$ cat src/rtl/io_uart_pkg.sv
// io_uart_pkg: shared constants, register map, status bit indices and FSM state types for the IO UART.
package io_uart_pkg;

    localparam int UART_SLOT = 2;

    localparam logic [1:0] UART_REG_DATA    = 2'd0;
    localparam logic [1:0] UART_REG_STATUS  = 2'd1;
    localparam logic [1:0] UART_REG_DIVISOR = 2'd2;
    localparam logic [1:0] UART_REG_CLEAR   = 2'd3;

    localparam int ST_TX_FULL   = 0;
    localparam int ST_TX_IDLE   = 1;
    localparam int ST_RX_EMPTY  = 2;
    localparam int ST_RX_FULL   = 3;
    localparam int ST_OVERRUN   = 4;
    localparam int ST_FRAME_ERR = 5;

    typedef enum logic [1:0] {TX_IDLE, TX_START, TX_DATA, TX_STOP} uart_tx_state_t;
    typedef enum logic [1:0] {RX_IDLE, RX_START, RX_DATA, RX_STOP} uart_rx_state_t;

endpackage

$ cat src/rtl/io_uart_sync_fifo.sv
// sync_fifo: synchronous first-word-fall-through FIFO, reusable by IO cores.
// Ports: clk, rst (async active-low), push/wr_data write side (ignored when full),
// pop (ignored when empty), rd_data always shows the oldest entry, full/empty flags.
module sync_fifo #(
    parameter int WIDTH = 8,
    parameter int DEPTH = 16
) (
    input  logic             clk,
    input  logic             rst,
    input  logic             push,
    input  logic             pop,
    input  logic [WIDTH-1:0] wr_data,
    output logic [WIDTH-1:0] rd_data,
    output logic             full,
    output logic             empty
);
    localparam int AW = $clog2(DEPTH);

    // Pointers carry one extra wrap bit so full and empty are distinguishable.
    logic [WIDTH-1:0] mem_q [DEPTH];
    logic [AW:0]      wr_ptr_q, wr_ptr_d, rd_ptr_q, rd_ptr_d;
    logic             do_push, do_pop;

    always_comb begin
        empty    = wr_ptr_q == rd_ptr_q;
        full     = (wr_ptr_q[AW] != rd_ptr_q[AW]) && (wr_ptr_q[AW-1:0] == rd_ptr_q[AW-1:0]);
        do_push  = push && !full;
        do_pop   = pop && !empty;
        wr_ptr_d = do_push ? wr_ptr_q + 1'b1 : wr_ptr_q;
        rd_ptr_d = do_pop ? rd_ptr_q + 1'b1 : rd_ptr_q;
        rd_data  = mem_q[rd_ptr_q[AW-1:0]];
    end

    always_ff @(posedge clk or negedge rst) begin
        if (!rst) begin
            wr_ptr_q <= '0;
            rd_ptr_q <= '0;
        end else begin
            wr_ptr_q <= wr_ptr_d;
            rd_ptr_q <= rd_ptr_d;
        end
    end

    always_ff @(posedge clk) begin
        if (do_push) mem_q[wr_ptr_q[AW-1:0]] <= wr_data;
    end

endmodule

$ cat src/rtl/io_uart.sv
// io_uart: memory-mapped 8N1 UART for IO slot 2 with TX/RX FIFOs and a 16x baud tick.
// Ports: clk, rst (async active-low); io_bus_s_* slave bus (rd_en, wr_en, cs, address, wr_data);
// io_bus_uart_rd_data registered read data (zero except the cycle after a read);
// uart_tx serial out (idles high); uart_rx asynchronous serial in.
module io_uart
    import io_uart_pkg::*;
#(
    parameter int          FIFO_DEPTH      = 16,
    parameter int unsigned DEFAULT_DIVISOR = 26
) (
    input  logic        clk,
    input  logic        rst,
    input  logic        io_bus_s_rd_en,
    input  logic        io_bus_s_wr_en,
    input  logic        io_bus_s_cs,
    input  logic [31:0] io_bus_s_address,
    input  logic [31:0] io_bus_s_wr_data,
    output logic [31:0] io_bus_uart_rd_data,
    output logic        uart_tx,
    input  logic        uart_rx
);
    logic        rd_acc, wr_acc, tx_push, rx_pop, div_wr, clr_wr, tick;
    logic [1:0]  reg_sel;
    logic [15:0] div_q, div_d, cnt_q, cnt_d;
    logic        tx_full, tx_empty, rx_full, rx_empty, tx_pop, rx_push, tx_idle;
    logic [7:0]  tx_fifo_data, rx_fifo_data;
    logic        ovr_q, ovr_d, fe_q, fe_d, ovr_set, fe_set;
    logic [31:0] rd_data_q, rd_data_d, status;

    uart_tx_state_t tx_state_q, tx_state_d;
    logic [3:0]     tx_cnt_q, tx_cnt_d;
    logic [2:0]     tx_bit_q, tx_bit_d;
    logic [7:0]     tx_shift_q, tx_shift_d;
    logic           tx_line_q, tx_line_d;

    uart_rx_state_t rx_state_q, rx_state_d;
    logic [3:0]     rx_cnt_q, rx_cnt_d;
    logic [2:0]     rx_bit_q, rx_bit_d;
    logic [7:0]     rx_shift_q, rx_shift_d;
    logic [1:0]     sync_q, sync_d;
    logic           rx_s;

    logic unused_bus_bits;
    assign unused_bus_bits = ^{io_bus_s_address[31:4], io_bus_s_address[1:0], io_bus_s_wr_data[31:16]};

    sync_fifo #(.WIDTH(8), .DEPTH(FIFO_DEPTH)) u_tx_fifo (
        .clk(clk), .rst(rst), .push(tx_push), .pop(tx_pop), .wr_data(io_bus_s_wr_data[7:0]),
        .rd_data(tx_fifo_data), .full(tx_full), .empty(tx_empty)
    );

    sync_fifo #(.WIDTH(8), .DEPTH(FIFO_DEPTH)) u_rx_fifo (
        .clk(clk), .rst(rst), .push(rx_push), .pop(rx_pop), .wr_data(rx_shift_q),
        .rd_data(rx_fifo_data), .full(rx_full), .empty(rx_empty)
    );

    // Bus decode and baud tick.
    always_comb begin
        rd_acc  = io_bus_s_cs && io_bus_s_rd_en;
        wr_acc  = io_bus_s_cs && io_bus_s_wr_en;
        reg_sel = io_bus_s_address[3:2];
        tx_push = wr_acc && reg_sel == UART_REG_DATA;
        rx_pop  = rd_acc && reg_sel == UART_REG_DATA;
        div_wr  = wr_acc && reg_sel == UART_REG_DIVISOR;
        clr_wr  = wr_acc && reg_sel == UART_REG_CLEAR;
        tick    = cnt_q == div_q;
        cnt_d   = (div_wr || tick) ? '0 : cnt_q + 16'd1;
        div_d   = div_wr ? io_bus_s_wr_data[15:0] : div_q;
        sync_d  = {sync_q[0], uart_rx};
        rx_s    = sync_q[1];
    end

    // TX FSM: the bit counter free-runs on ticks and every bit ends when it wraps.
    always_comb begin
        tx_state_d = tx_state_q;
        tx_cnt_d   = tx_cnt_q;
        tx_bit_d   = tx_bit_q;
        tx_shift_d = tx_shift_q;
        tx_pop     = 1'b0;
        if (tick) begin
            tx_cnt_d = tx_cnt_q + 4'd1;
            case (tx_state_q)
                TX_IDLE: if (!tx_empty) begin
                    tx_pop     = 1'b1;
                    tx_shift_d = tx_fifo_data;
                    tx_cnt_d   = '0;
                    tx_state_d = TX_START;
                end
                TX_START: if (tx_cnt_q == 4'd15) begin
                    tx_bit_d   = '0;
                    tx_state_d = TX_DATA;
                end
                TX_DATA: if (tx_cnt_q == 4'd15) begin
                    tx_shift_d = tx_shift_q >> 1;
                    tx_bit_d   = tx_bit_q + 3'd1;
                    tx_state_d = tx_bit_q == 3'd7 ? TX_STOP : TX_DATA;
                end
                TX_STOP: if (tx_cnt_q == 4'd15) begin
                    tx_pop     = !tx_empty;
                    tx_shift_d = tx_empty ? tx_shift_q : tx_fifo_data;
                    tx_state_d = tx_empty ? TX_IDLE : TX_START;
                end
                default: tx_state_d = TX_IDLE;
            endcase
        end
        // The line is registered from the next state so it changes glitch-free with the FSM.
        tx_line_d = tx_state_d == TX_START ? 1'b0 : tx_state_d == TX_DATA ? tx_shift_d[0] : 1'b1;
        tx_idle   = tx_empty && tx_state_q == TX_IDLE;
    end

    // RX FSM: sample mid-start after 8 ticks, then mid-bit every 16 ticks.
    always_comb begin
        rx_state_d = rx_state_q;
        rx_cnt_d   = rx_cnt_q;
        rx_bit_d   = rx_bit_q;
        rx_shift_d = rx_shift_q;
        rx_push    = 1'b0;
        ovr_set    = 1'b0;
        fe_set     = 1'b0;
        if (tick) begin
            rx_cnt_d = rx_cnt_q + 4'd1;
            case (rx_state_q)
                RX_IDLE: if (!rx_s) begin
                    rx_cnt_d   = '0;
                    rx_state_d = RX_START;
                end
                RX_START: if (rx_cnt_q == 4'd7) begin
                    rx_cnt_d   = '0;
                    rx_bit_d   = '0;
                    rx_state_d = rx_s ? RX_IDLE : RX_DATA;
                end
                RX_DATA: if (rx_cnt_q == 4'd15) begin
                    rx_shift_d = {rx_s, rx_shift_q[7:1]};
                    rx_bit_d   = rx_bit_q + 3'd1;
                    rx_state_d = rx_bit_q == 3'd7 ? RX_STOP : RX_DATA;
                end
                RX_STOP: if (rx_cnt_q == 4'd15) begin
                    fe_set     = !rx_s;
                    ovr_set    = rx_s && rx_full;
                    rx_push    = rx_s && !rx_full;
                    rx_state_d = RX_IDLE;
                end
                default: rx_state_d = RX_IDLE;
            endcase
        end
    end

    // Sticky flags (a set beats a simultaneous clear) and registered read data.
    always_comb begin
        ovr_d  = ovr_set || (ovr_q && !(clr_wr && io_bus_s_wr_data[0]));
        fe_d   = fe_set || (fe_q && !(clr_wr && io_bus_s_wr_data[1]));
        status = '0;
        status[ST_TX_FULL]   = tx_full;
        status[ST_TX_IDLE]   = tx_idle;
        status[ST_RX_EMPTY]  = rx_empty;
        status[ST_RX_FULL]   = rx_full;
        status[ST_OVERRUN]   = ovr_q;
        status[ST_FRAME_ERR] = fe_q;
        rd_data_d = !rd_acc                      ? '0 :
                    reg_sel == UART_REG_DATA     ? {23'd0, rx_empty, rx_empty ? 8'd0 : rx_fifo_data} :
                    reg_sel == UART_REG_STATUS   ? status :
                    reg_sel == UART_REG_DIVISOR  ? {16'd0, div_q} : '0;
    end

    always_ff @(posedge clk or negedge rst) begin
        if (!rst) begin
            div_q      <= 16'(DEFAULT_DIVISOR);
            cnt_q      <= '0;
            ovr_q      <= 1'b0;
            fe_q       <= 1'b0;
            rd_data_q  <= '0;
            tx_state_q <= TX_IDLE;
            tx_cnt_q   <= '0;
            tx_bit_q   <= '0;
            tx_shift_q <= '0;
            tx_line_q  <= 1'b1;
            rx_state_q <= RX_IDLE;
            rx_cnt_q   <= '0;
            rx_bit_q   <= '0;
            rx_shift_q <= '0;
            sync_q     <= 2'b11;
        end else begin
            div_q      <= div_d;
            cnt_q      <= cnt_d;
            ovr_q      <= ovr_d;
            fe_q       <= fe_d;
            rd_data_q  <= rd_data_d;
            tx_state_q <= tx_state_d;
            tx_cnt_q   <= tx_cnt_d;
            tx_bit_q   <= tx_bit_d;
            tx_shift_q <= tx_shift_d;
            tx_line_q  <= tx_line_d;
            rx_state_q <= rx_state_d;
            rx_cnt_q   <= rx_cnt_d;
            rx_bit_q   <= rx_bit_d;
            rx_shift_q <= rx_shift_d;
            sync_q     <= sync_d;
        end
    end

    assign io_bus_uart_rd_data = rd_data_q;
    assign uart_tx             = tx_line_q;

endmodule

$ cat config.mk
export PLATFORM = ihp-sg13g2
export DESIGN_NAME = io_uart
export DESIGN_NICKNAME = d
export VERILOG_FILES = /design/src/rtl/io_uart_pkg.sv /design/src/rtl/io_uart_sync_fifo.sv /design/src/rtl/io_uart.sv
export SDC_FILE = /design/constraint.sdc
export NUM_CORES = 1
export LEC_CHECK = 0
export BUFFER_PORTS_ARGS = -buffer_cell sg13g2_buf_2
export CAP_MARGIN = 10
export CORE_UTILIZATION = 45
export CTS_BUF_LIST = sg13g2_buf_8
export DETAILED_ROUTE_END_ITERATION = 12
export PLACE_DENSITY = 0.67
export SETUP_SLACK_MARGIN = 0.1
export SLEW_MARGIN = 20
export SYNTH_ARGS = -nofsm -noshare
export SYNTH_HDL_FRONTEND = slang
export SYNTH_SLANG_ARGS = --single-unit
$ cat constraint.sdc
create_clock -name clk -period 1.79 [get_ports clk]
set_clock_uncertainty 0.15 [all_clocks]
set_input_delay 0.358 -clock clk [delete_from_list [all_inputs] [get_ports clk]]
set_output_delay 0.358 -clock clk [all_outputs]
set_load 0.03 [all_outputs]
==> After elaboration in Yosys (flattened, before gate mapping) <==
Memories as Yosys holds them, arrays and structs flattened.
Cells that the tools add are included.
{ "totals": {"latchBits": 0, "ram_bits": 256, "reg_bits": 107, "out_inout_bits": 33, "mem_bits_ro": 0, "n_memories": 2, "elab_cells": 157} }
{ "memory_table": {"columns": ["memory", "depth", "width", "rd", "rd_ports_with_merged_regs", "wr", "line_no", "text"], "rows": [
  ["u_rx_fifo.mem_q", 16, 8, 1, 0, 1, "io_uart_sync_fifo.sv:20", "logic [WIDTH-1:0] mem_q [DEPTH];"],
  ["u_tx_fifo.mem_q", 16, 8, 1, 0, 1, "io_uart_sync_fifo.sv:20", null]
]} }
{ "classes": {"n_lt_le_gt_ge": 0, "div_mod_pow": 0, "n_eq_ne": 30, "shift": 0, "bitwise": 0, "addsub": 9, "n_mul": 0, "muxes": 56, "n_reduce_logical": 40} }
{ "ops": {"columns": ["cell", "count"], "rows": [
  ["$mux W16", 5],
  ["$mux W8", 4],
  ["$pmux W8 S3", 1],
  ["$mux W1", 22],
  ["$add A5 B1 Y5 const B", 4],
  ["$mux W2", 10],
  ["$logic_and A1 B1 Y1", 19],
  ["$add A16 B1 Y16 const B", 1],
  ["$eq A16 B16 Y1", 1],
  ["$mux W4", 4],
  ["$pmux W2 S4", 2],
  ["$eq A2 B2 Y1 const B", 7],
  ["$ne A2 B2 Y1 const B", 7],
  ["$mux W3", 4],
  ["$pmux W3 S2", 2],
  ["$reduce_and A4 Y1", 3],
  ["$eq A5 B5 Y1", 2],
  ["$add A4 B1 Y4 const B", 2],
  ["$eq A2 B1 Y1 const B", 4],
  ["$eq A4 B4 Y1", 2],
  ["$eq A4 B4 Y1 const B", 2],
  ["$pmux W4 S2", 1],
  ["$logic_not A1 Y1", 7],
  ["$add A3 B1 Y3 const B", 2],
  ["other kinds (10)", 17]
]} }

==> Logic depth before layout (Yosys ltp) <==
Gate-level depths: netlist of run 1.
{ "logic_depth": {"word_depth": 10, "depth_mapped": 11} }

==> Cells and area by module <==
A second synthesis of run 1 with hierarchy kept.
{ "hier_totals": {"hier_cells": 1491, "hier_area_um2": 32868.6} }
{ "modules_own_cells": {"columns": ["module", "cells_each", "area_per_inst_um2", "seq_area_each_um2", "instances"], "rows": [
  ["sync_fifo (u_rx_fifo)", 551, 12780.3, 6760.5, 1],
  ["sync_fifo (u_tx_fifo)", 474, 12131.1, 6760.5, 1],
  ["io_uart", 466, 7957.3, 4262.0, 1]
]} }

==> Least setup slack after synthesis of run 1 <==
Ideal clock, no wire load.
{ "synth_path": {"kind": "input port to flip-flop", "startpoint": "in io_bus_s_address[3]", "endpoint": "mem u_tx_fifo.mem_q[14][1]", "slack_ps": 28, "cell_stages": 9, "setup_ps": 122, "arrival_ps": 1490, "path_buffers": 2, "cell_sequence": "buf_1 > nor2_1 > nand3_1 > a21oi_1 > nor2b_1 > and2_1 > and3_1 > buf_1 > mux2_1"} }
{ "synth_between": {"elab_chain_cells": 5} }
{ "synth_rtl": {"columns": ["item", "line_no", "text"], "rows": [
  ["start, declared", "io_uart.sv:16", "input logic [31:0] io_bus_s_address,"],
  ["$logic_not A2 Y1", "io_uart.sv:61", "tx_push = wr_acc && reg_sel == UART_REG_DATA;"],
  ["$logic_and A1 B1 Y1", "io_uart.sv:61", null],
  ["$logic_and A1 B1 Y1", "io_uart_sync_fifo.sv:27", "do_push = push && !full;"],
  ["$mux W1", "io_uart_sync_fifo.sv:45", "if (do_push) mem_q[wr_ptr_q[AW-1:0]] <= wr_data;"],
  ["$mux W1 (implied by the code)", "io_uart_sync_fifo.sv:45", null],
  ["end, declared", "io_uart_sync_fifo.sv:20", null]
]} }
No other way between the ends.

==> Worst setup path after layout of run 1 <==
{ "layout_path": {"startpoint": "reg cnt_q[1]", "endpoint": "mem u_rx_fifo.mem_q[13][0]"} }
{ "layout_between": {"elab_chain_cells": 5} }
{ "layout_rtl": {"columns": ["item", "line_no", "text"], "rows": [
  ["start, declared", "io_uart.sv:24", "logic [15:0] div_q, div_d, cnt_q, cnt_d;"],
  ["start signal, assigned", "io_uart.sv:183", "cnt_q <= cnt_d;"],
  ["$eq A16 B16 Y1", "io_uart.sv:65", "tick = cnt_q == div_q;"],
  ["$mux W1", "io_uart.sv:119", "if (tick) begin"],
  ["$logic_and A1 B1 Y1", "io_uart_sync_fifo.sv:27", null],
  ["$mux W1", "io_uart_sync_fifo.sv:45", null],
  ["$mux W1 (implied by the code)", "io_uart_sync_fifo.sv:45", null],
  ["end, declared", "io_uart_sync_fifo.sv:20", null]
]} }
No other way between the ends.

==> summary.md, run 1 <==
| Metric | Value |
|---|---|
| Startpoint types | flip-flop |
| WL Metal3 | 21400 µm |
| Largest family of logic cells by synthesized area | multiplexers |
| Full die area | 0.0880 mm² |
| P per Cell Area | 532 mW/mm² |
| Worst Setup End Kind | flip-flop |
| Simple-gate share of the synthesized area | 6.46% |
| Vias after detailed routing | 10.4k |
| WL per Instance | 28.9 µm |
| # clock sinks | 363 |
| Post-DP Area | 0.0341 mm² |
| WL final | 50400 µm |
| CTS buffer count | 55 |
| Final Cycle Share | 108% |
| DRC | 0 |
| DR vias/cell | 5.95 |
| #FFs+latches synth | 363 |
| Metal4 wire len | 560 µm |
| Count of pins over their slew limit | 0 |
| Synthesized instance count | 1272 |
| Die W | 297 µm |
| WHS | 0.0507 ns |
| Yosys top cell by area | dfrbpq_1 |
| Top-area cell type share of the netlist area | 57.8% |
| Failing checks | setup timing |
| CP required | 1.82 ns |
| Tapcell count | 0 |
| Worst skew pair latency | 0.30 ns |
| Max-fanout violation count | 0 |
| Ports | 103 |
| Ys flop type | dfrbpq_1 |
| Synth area leaders | dfrbpq_1, mux2_1, mux4_1 |
| Vias in the first global route | 11.4k |
| Final instance area | 0.0360 mm² |
| H-tree depth | 3 |
| CP Max Fanout | 4 |
| Max cap viols | 0 |
| Initial antenna violation count | 0 |
| Top Metal Used | Metal4 |
| Final GP Congestion | 0.446 |
| Share of layout cells above drive strength 1 | 13.3% |
| Syn-to-layout area delta | 16.9% |
| Fmax | 0.516 GHz |
| Starting Density | 45.9% |
| Compound-Gate Fraction of Synth Area | 3.23% |
| Final setup margin | -0.149 ns |
| Register area share after synthesis | 57.8% |
| Die H | 297 µm |
| Mapped cell area | 0.0308 mm² |
| Status | complete, but fails checks |
| DR pass1 iterations | 4 |
| Hold Fails Final Rpt | 0 |
| Layout Cells excl Fill | 1746 |
| Initial DRC Count | 403 |
| Clk buf depth | 3 |
| Crit path arrival time | 1.97 ns |
| Setup WS pre-CTS | -0.173 ns |
| Row count | 68 |
| Antenna Violating Nets Remaining | 0 |
| Largest net degree at the start of global routing | 9 |
| Clock slew at reported path FFs | 0.03 ns |
| Tmin final | 1.94 ns |
| Final setup vio count | 129 |
| Worst hold path class | flip-flop to flip-flop |
| First-pass GRT wire length | 79500 µm |
| Crit path kind | flip-flop to flip-flop |
| Worst slew margin | 87.0% |
| Total GRT Usage | 7.55% |
| I/O Buffers | 40 |
| Nets | 1814 |
| Slew @ Worst Pin | 0.326 ns |
| Avg Inst Size Synth | 24.2 µm² |
| Max VDD drop | 8080 µV |
| Placeable Area | 0.0671 mm² |
| Wl on Metal2 | 28500 µm |
| Netlist cell types | 33 |
| CTS tree | done |
| XOR/XNOR Fraction of Synth Area | 2.92% |
| GRT Residual Overflow | 0 |
| Post-synthesis mux area share | 25.4% |
| RSZ-0062 raised after global routing | true |
| YS warnings | 1 |
| Cells after DPL | 1670 |
| Leak | 2160 nW |
| Antenna diodes | 0 |
| Root Driver | buf_8 |
| Post-detail-place hpwl | 38000 µm |
[placed cells by master, fill, tap and decap left out, types with 6 or more instances in the layout]
master / instances
dfrbpq_1: 357
mux2_1: 278
tiehi: 256
buf_1: 157
buf_8: 89
mux4_1: 73
buf_2: 72
nand2_1: 60
nor2_1: 48
o21ai_1: 41
xnor2_1: 39
a22oi_1: 29
inv_1: 27
xor2_1: 23
a21oi_1: 21
buf_4: 21
and2_1: 17
nand3_1: 16
tielo: 16
nand4_1: 12
nor3_2: 12
nand2_2: 12
nor2b_1: 10
nor2_2: 9
nand2b_1: 7
nor3_1: 6
a221oi_1: 6
dfrbpq_2: 6
[cell families (layout without fill, tap and decap cells)]
logic type,after synthesis,in the layout
buffers and inverters,164,368
flip-flops,363,363
AO/OA/AOI/OAI,100,100
XOR/XNOR,62,62
AND/OR/NAND/NOR,230,230
multiplexers,351,351
other,2,272
[cells in the mapped netlist, types with 22 or more instances]
cell	count
xnor2_1	39
buf_1	103
a21oi_1	23
dfrbpq_1	363
a22oi_1	29
xor2_1	23
inv_1	26
buf_2	22
o21ai_1	41
nor2_1	56
nand2_1	72
mux2_1	278
mux4_1	73
[power by group]
part	internal, W	switching [W]
clock network	0.00235	0.00196
logic	0.00158	0.00105
registers	0.0119	0.000273
total	0.0159	0.00328
[worst paths after layout]
check | end | cells past startpoint | from | slack [ns]
max in group asynchronous | tx_shift_q[2] | 3 | rst | 0.86
min in group asynchronous | rx_bit_q[0] | 1 | rst | 0.12
worst max-delay path | u_rx_fifo.mem_q[13][0] | 11 | cnt_q[1] | -0.15
worst min register to register | sync_q[1] | 0 | sync_q[0] | 0.05
worst max register to register | u_rx_fifo.mem_q[13][0] | 11 | cnt_q[1] | -0.15
worst min-delay path | sync_q[1] | 0 | sync_q[0] | 0.05
[layout make-up]
| type | instances | area [µm²] |
|---|---|---|
| flip-flops and latches | 363 | 17800 |
| tie cells | 272 | 1970 |
| multi-input cells | 743 | 11900 |
| clock inverters | 2 | 16.3 |
| inverters | 26 | 142 |
| clock buffers | 57 | 1340 |
| repair buffers | 283 | 2870 |
| fillers | 3478 | 31100 |
[per-layer routing]
metal   global-route usage, %  vias to the layer above
Metal1                      -                     5539
Metal2                   19.2                     4762
Metal3                   11.7                       92
Metal4                      0                        0
Metal5                      0                        -
[sequential cells by signal, summed over array words and instances, names as in the netlist]
signal	count
div_q	16
u_tx_fifo.mem_q	128
uart_tx	1
ovr_q	1
rx_shift_q	8
rx_cnt_q	4
u_tx_fifo.rd_ptr_q	5
io_bus_uart_rd_data	16
u_rx_fifo.mem_q	128
rx_state_q	2
cnt_q	16
u_rx_fifo.wr_ptr_q	5
sync_q	2
u_rx_fifo.rd_ptr_q	5
u_tx_fifo.wr_ptr_q	5
tx_shift_q	8
tx_state_q	2
rx_bit_q	3
tx_bit_q	3
fe_q	1
tx_cnt_q	4
[stage by stage]
step | total power (W) | util (%) | TNS, ns
floorplan | 0.0142 | - | 0
global placement | 0.0148 | 50.8 | -10.17
detailed placement | 0.0149 | 50.8 | -17.55
CTS | 0.0192 | 53.5 | -15.91
global route | 0.0198 | 53.6 | -29.54
finish | 0.0191 | 53.6 | -14.00
[worst max-delay path, stage by stage (launching register included)]
cell and delay, ns:
dfrbpq_2 0.19, xor2_1 0.13, nand4_1 0.15, buf_2 0.13, nor4_2 0.12, buf_2 0.14, nand4_1 0.11, buf_2 0.12
or2_2 0.17, nor3_2 0.10, buf_2 0.14, mux2_1 0.17
[repair_timing]
| action | CTS | global route |
|---|---|---|
| hold endpoints to repair | 1 | 0 |
| pin swaps | 10 | 8 |
| hold buffers | 1 | 0 |
| setup buffers | 14 | 2 |
| setup endpoints to repair | 183 | 303 |
| gates resized for setup | 52 | 22 |
No activity file was read; power rests on OpenSTA's default activity.
==> inputs of run 2 (changes only) <==
PLACE_DENSITY = 0.79   (was 0.67)
==> summary.md, run 2 (synthesis results as in run 1) <==
| Metric | Value |
|---|---|
| Tapcell count | 0 (unchanged) |
| CP required | 1.81 ns (was 1.82 ns) |
| Hold Fails Final Rpt | 0 (unchanged) |
| Critical path's top delay family | simple AND/OR/NAND/NOR gates (unchanged) |
| Worst Setup End Kind | flip-flop (unchanged) |
| H-tree depth | 3 (unchanged) |
| Cell breakdown of the critical path | xnor2_1 > nand4_1 > nor4_2 > buf_2 > buf_8 > nand3_1 > buf_4 > nor3_2 > buf_2 > nand2_2 > buf_8 > mux2_1 (was xor2_1 > nand4_1 > buf_2 > nor4_2 > buf_2 > nand4_1 > buf_2 > or2_2 > nor3_2 > buf_2 > mux2_1) |
| Ports | 103 (unchanged) |
| Metal4 wire len | 864 µm (was 560 µm) |
| CP Max Fanout | 4 (unchanged) |
| Syn-to-layout area delta | 18.6% (was 16.9%) |
| Fmax | 0.515 GHz (was 0.516 GHz) |
| Row count | 68 (unchanged) |
| Vias in the first global route | 11.5k (was 11.4k) |
| P per Cell Area | 524 mW/mm² (was 532 mW/mm²) |
| Wl on Metal2 | 29900 µm (was 28500 µm) |
| Nets | 1834 (was 1814) |
| Slew @ Worst Pin | 0.340 ns (was 0.326 ns) |
| Final setup margin | -0.153 ns (was -0.149 ns) |
| # clock sinks | 363 (unchanged) |
| Max-fanout violation count | 0 (unchanged) |
| Layout Cells excl Fill | 1766 (was 1746) |
| Reg2reg start | cnt_q[7] (was cnt_q[1]) |
| Worst path max stage delay | 0.19 ns (about the same) |
| Die H | 297 µm (unchanged) |
| Clock slew at reported path FFs | 0.03 ns (about the same) |
| Status | complete, but fails checks (unchanged) |
| Die W | 297 µm (unchanged) |
| Max VDD drop | 4900 µV (was 8080 µV) |
| Final Cycle Share | 109% (was 108%) |
| Most frequent cells in the layout | dfrbpq_1, mux2_1, tiehi (unchanged) |
| Final setup vio count | 130 (was 129) |
| DR pass1 iterations | 5 (was 4) |
| Final GP Congestion | 0.445 (was 0.446) |
| GRT Residual Overflow | 0 (unchanged) |
| Startpoint types | flip-flop (unchanged) |
| Post-detail-place hpwl | 38400 µm (was 38000 µm) |
| Root Driver | buf_8 (unchanged) |
| CTS tree | done (unchanged) |
| Failing checks | setup timing (unchanged) |
| Cells after DPL | 1663 (was 1670) |
| Count of pins over their slew limit | 0 (unchanged) |
| Max cap viols | 0 (unchanged) |
| Worst slew margin | 86.5% (was 87.0%) |
| WHS | 0.0451 ns (was 0.0507 ns) |
| Clk buf depth | 3 (unchanged) |
| WL final | 51900 µm (was 50400 µm) |
| Worst path bufs/invs | 5 (was 4) |
| Critical Path Start | cnt_q[7] (was cnt_q[1]) |
| Crit path kind | flip-flop to flip-flop (unchanged) |
| Largest net degree at the start of global routing | 9 (unchanged) |
| RSZ-0062 raised after global routing | true (unchanged) |
| Total GRT Usage | 7.51% (was 7.55%) |
| DR vias/cell | 6.03 (was 5.95) |
| Share of layout cells above drive strength 1 | 15.1% (was 13.3%) |
| WL Metal3 | 21100 µm (was 21400 µm) |
| Hold_sp | sync_q[0] (unchanged) |
| Starting Density | 45.9% (unchanged) |
| Crit path arrival time | 1.96 ns (was 1.97 ns) |
| Leak | 2170 nW (was 2160 nW) |
| Antenna diodes | 0 (unchanged) |
| Full die area | 0.0880 mm² (unchanged) |
| Initial DRC Count | 540 (was 403) |
| WL per Instance | 29.4 µm (was 28.9 µm) |
| Placeable Area | 0.0671 mm² (unchanged) |
| Post-route setup TNS | -13.01 ns (was -14.00 ns) |
| CTS buffer count | 55 (unchanged) |
| DRC | 0 (unchanged) |
| Tmin final | 1.94 ns (about the same) |
| Worst path slowest cell | dfrbpq_2 (unchanged) |
| Worst hold path class | flip-flop to flip-flop (unchanged) |
| First-pass GRT wire length | 79900 µm (was 79500 µm) |
| Antenna Violating Nets Remaining | 0 (unchanged) |
| I/O Buffers | 40 (unchanged) |
| Initial antenna violation count | 0 (unchanged) |
| Vias after detailed routing | 10.7k (was 10.4k) |
| Most common cell after layout, fill and taps aside | dfrbpq_1 (unchanged) |
| Worst skew pair latency | 0.30 ns (about the same) |
==> run 2: routing by layer <==
| layer | GRT usage, % | part of all wire (%) |
|---|---|---|
| Metal2 | 19.6 | 58 |
| Metal3 | 11.2 | 41 |
| Metal4 | 0.0921 | 1.7 |
| Metal5 | 0 | 0.0019 |
==> run 2: area by class of cell <==
cell class,instances,area (µm²)
Clock buffer,57,1340
Clock inverter,2,16.3
Fill cell,3320,30600
Inverter,26,142
Multi-Input combinational cell,743,11900
Sequential cell,363,17800
Tie cell,272,1970
Timing Repair Buffer,303,3330
==> run 2: worst paths after layout <==
path	to	slack, ns	depth (start not counted)
worst max-delay path	u_rx_fifo.mem_q[12][5]	-0.15	12
worst min-delay path	sync_q[1]	0.05	0
worst max register to register	u_rx_fifo.mem_q[12][5]	-0.15	12
worst min register to register	sync_q[1]	0.05	0
max in group asynchronous	u_tx_fifo.wr_ptr_q[0]	0.78	3
min in group asynchronous	rx_cnt_q[1]	0.33	2
==> run 2: repair_timing <==
| action | in CTS | in global routing |
|---|---|---|
| hold buffers | 1 | 0 |
| cloned | 0 | 0 |
| resized for setup | 47 | 70 |
| pin swaps | 16 | 34 |
| setup buffers | 18 | 25 |
| endpoints found under the setup margin | 163 | 277 |
| hold endpoints to repair | 1 | 0 |
==> run 2: where the power goes <==
part,switching [W],internal (W)
combinational,0.00104,0.00158
sequential,0.000295,0.0119
clock,0.00195,0.00235
==> run 2: per-stage QoR <==
| step | total power (W) | cell area [µm²] | setup slack [ns] | util [%] |
|---|---|---|---|---|
| floorplan | 0.0142 | 32800 | 0.0552 | - |
| global placement | 0.0148 | 34200 | -0.136 | 50.9 |
| detailed placement | 0.0149 | 34200 | -0.193 | 50.9 |
| CTS | 0.0191 | 35900 | -0.109 | 53.5 |
| global route | 0.0197 | 36500 | -0.302 | 54.4 |
| finish | 0.0192 | 36500 | -0.153 | 54.4 |
==> inputs of run 3 (changes only) <==
CORE_MARGIN = 18   (was default)
RECOVER_POWER = 25   (was default)
==> summary.md, run 3 (synthesis results as in run 1) <==
| Metric | Value |
|---|---|
| Status | complete, but fails checks (unchanged) |
| Failing checks | setup timing (unchanged) |
| WL per Instance | 29.4 µm (about the same) |
| Vias after detailed routing | 10.5k (was 10.7k) |
| CP Max Fanout | 8 (was 4) |
| Largest net degree at the start of global routing | 9 (unchanged) |
| Placeable Area | 0.0671 mm² (unchanged) |
| Count of pins over their slew limit | 0 (unchanged) |
| Tmin final | 1.89 ns (was 1.94 ns) |
| Max VDD drop | 5020 µV (was 4900 µV) |
| Slew @ Worst Pin | 0.360 ns (was 0.340 ns) |
| Syn-to-layout area delta | 17.7% (was 18.6%) |
| Worst Setup End Kind | flip-flop (unchanged) |
| WHS | 0.0507 ns (was 0.0451 ns) |
| Final setup margin | -0.103 ns (was -0.153 ns) |
| Final core occ | 54.0% (was 54.4%) |
| Final setup vio count | 129 (was 130) |
| Share of layout cells above drive strength 1 | 14.0% (was 15.1%) |
| Initial DRC Count | 529 (was 540) |
| Worst hold path class | flip-flop to flip-flop (unchanged) |
| DR vias/cell | 6.00 (was 6.03) |
| DR pass1 iterations | 5 (unchanged) |
| Worst path max stage delay | 0.20 ns (was 0.19 ns) |
| GRT Residual Overflow | 0 (unchanged) |
| Nets | 1820 (was 1834) |
| Die W | 298 µm (was 297 µm) |
| Most frequent cells in the layout | dfrbpq_1, mux2_1, tiehi (unchanged) |
| Clk buf depth | 3 (unchanged) |
| Row count | 68 (unchanged) |
| Max cap viols | 0 (unchanged) |
| P per Cell Area | 529 mW/mm² (was 524 mW/mm²) |
| Worst skew pair latency | 0.30 ns (about the same) |
| Final Cycle Share | 106% (was 109%) |
| Startpoint types | flip-flop (unchanged) |
| Hold Fails Final Rpt | 0 (unchanged) |
| Fmax | 0.528 GHz (was 0.515 GHz) |
| I/O Buffers | 40 (unchanged) |
| RSZ-0062 raised after global routing | true (unchanged) |
| CP required | 1.82 ns (was 1.81 ns) |
| Critical path's top delay family | simple AND/OR/NAND/NOR gates (unchanged) |
| Initial antenna violation count | 0 (unchanged) |
| Post-detail-place hpwl | 38000 µm (was 38400 µm) |
| DRC | 0 (unchanged) |
| H-tree depth | 3 (unchanged) |
| Final GP Congestion | 0.437 (was 0.445) |
| Full die area | 0.0886 mm² (was 0.0880 mm²) |
| Root Driver | buf_8 (unchanged) |
| Worst path slowest cell | dfrbpq_1 (was dfrbpq_2) |
| Worst slew margin | 85.7% (was 86.5%) |
| Clock slew at reported path FFs | 0.03 ns (about the same) |
| Vias in the first global route | 11.4k (was 11.5k) |
| Antenna Violating Nets Remaining | 0 (unchanged) |
| WL final | 51500 µm (was 51900 µm) |
| Crit path kind | flip-flop to flip-flop (unchanged) |
| Cell breakdown of the critical path | xor2_1 > nand4_1 > nor4_2 > buf_2 > nand4_1 > buf_4 > buf_8 > buf_8 > nor3_2 > buf_8 > mux2_1 (was xnor2_1 > nand4_1 > nor4_2 > buf_2 > buf_8 > nand3_1 > buf_4 > nor3_2 > buf_2 > nand2_2 > buf_8 > mux2_1) |
| Max-fanout violation count | 0 (unchanged) |
| Worst path bufs/invs | 5 (unchanged) |
| CTS tree | done (unchanged) |
| Antenna diodes | 0 (unchanged) |
| Crit path arrival time | 1.92 ns (was 1.96 ns) |
| Most common cell after layout, fill and taps aside | dfrbpq_1 (unchanged) |
| # clock sinks | 363 (unchanged) |
| CTS buffer count | 55 (unchanged) |
| Most Frequent Cell on Critical Path | buf_8 |
| First-pass GRT wire length | 79500 µm (was 79900 µm) |
| Setup slack, reg-to-reg | -0.10 ns (was -0.15 ns) |
| Total GRT Usage | 7.51% (about the same) |
| Leak | 2170 nW (about the same) |
| Ports | 103 (unchanged) |
| Tapcell count | 0 (unchanged) |
| Starting Density | 45.9% (unchanged) |
| Die H | 298 µm (was 297 µm) |
==> run 3: cell types whose count changed in the layout (fill, tap and decap cells not counted), moves of 2 or more <==
cell,change
buf_8,-7
buf_4,+2
buf_1,-6
a21oi_1,+2
dfrbpq_1,+13
dfrbpq_2,-13
a21oi_2,-2
buf_16,-2
==> run 3: layout make-up <==
type                       count  area (µm²)
clock inverter                 2        16.3
multi-input combinational    743       11900
sequential                   363       17800
fill                        3380       30900
tie                          272        1970
clock buffer                  57        1340
inverter                      26         142
timing repair buffer         289        3050
==> run 3: worst paths after layout <==
| kind | startpoint | to | cells after the start |
|---|---|---|---|
| max in group asynchronous | rst | io_bus_uart_rd_data[11] | 3 |
| worst min-delay path | sync_q[0] | sync_q[1] | 0 |
| worst max-delay path | cnt_q[3] | u_rx_fifo.mem_q[7][4] | 11 |
| min in group asynchronous | rst | div_q[1] | 1 |
| worst min register to register | sync_q[0] | sync_q[1] | 0 |
| worst max register to register | cnt_q[3] | u_rx_fifo.mem_q[7][4] | 11 |
==> run 3: what timing repair did <==
action,CTS,global route
endpoints found under the hold margin,1,0
hold buffers,1,0
setup buffers,10,17
endpoints found under the setup margin,157,193
pin swaps,11,33
resized for setup,38,55
==> run 3: per-stage QoR <==
step                total power [W]  cells  setup TNS, ns  worst slack (ns)  area (µm²)
global route                 0.0197   1752         -20.21            -0.220       36200
finish                       0.0192   1752          -6.91            -0.103       36200
global placement             0.0148   1665          -8.18            -0.127       34100
floorplan                    0.0142   1542              0            0.0552       32800
CTS                          0.0191   1735          -5.95            -0.104       35800
detailed placement           0.0149   1665          -6.73            -0.137       34100
==> run 3: layer usage <==
layer   wire length, µm  vias to the layer above  GRT usage, %  part of all wire [%]
Metal4              657                        2        0.0870                   1.3
Metal2            29500                     4853          19.3                    57
Metal1                -                     5537             -                     -
Metal5               10                        -             0                 0.019
Metal3            21300                      122          11.5                    41
==> run 3: where the power goes <==
part | switching (W) | internal, W
clock | 0.00194 | 0.00235
sequential | 0.000270 | 0.0119
combinational | 0.00107 | 0.00161
total | 0.00328 | 0.0159
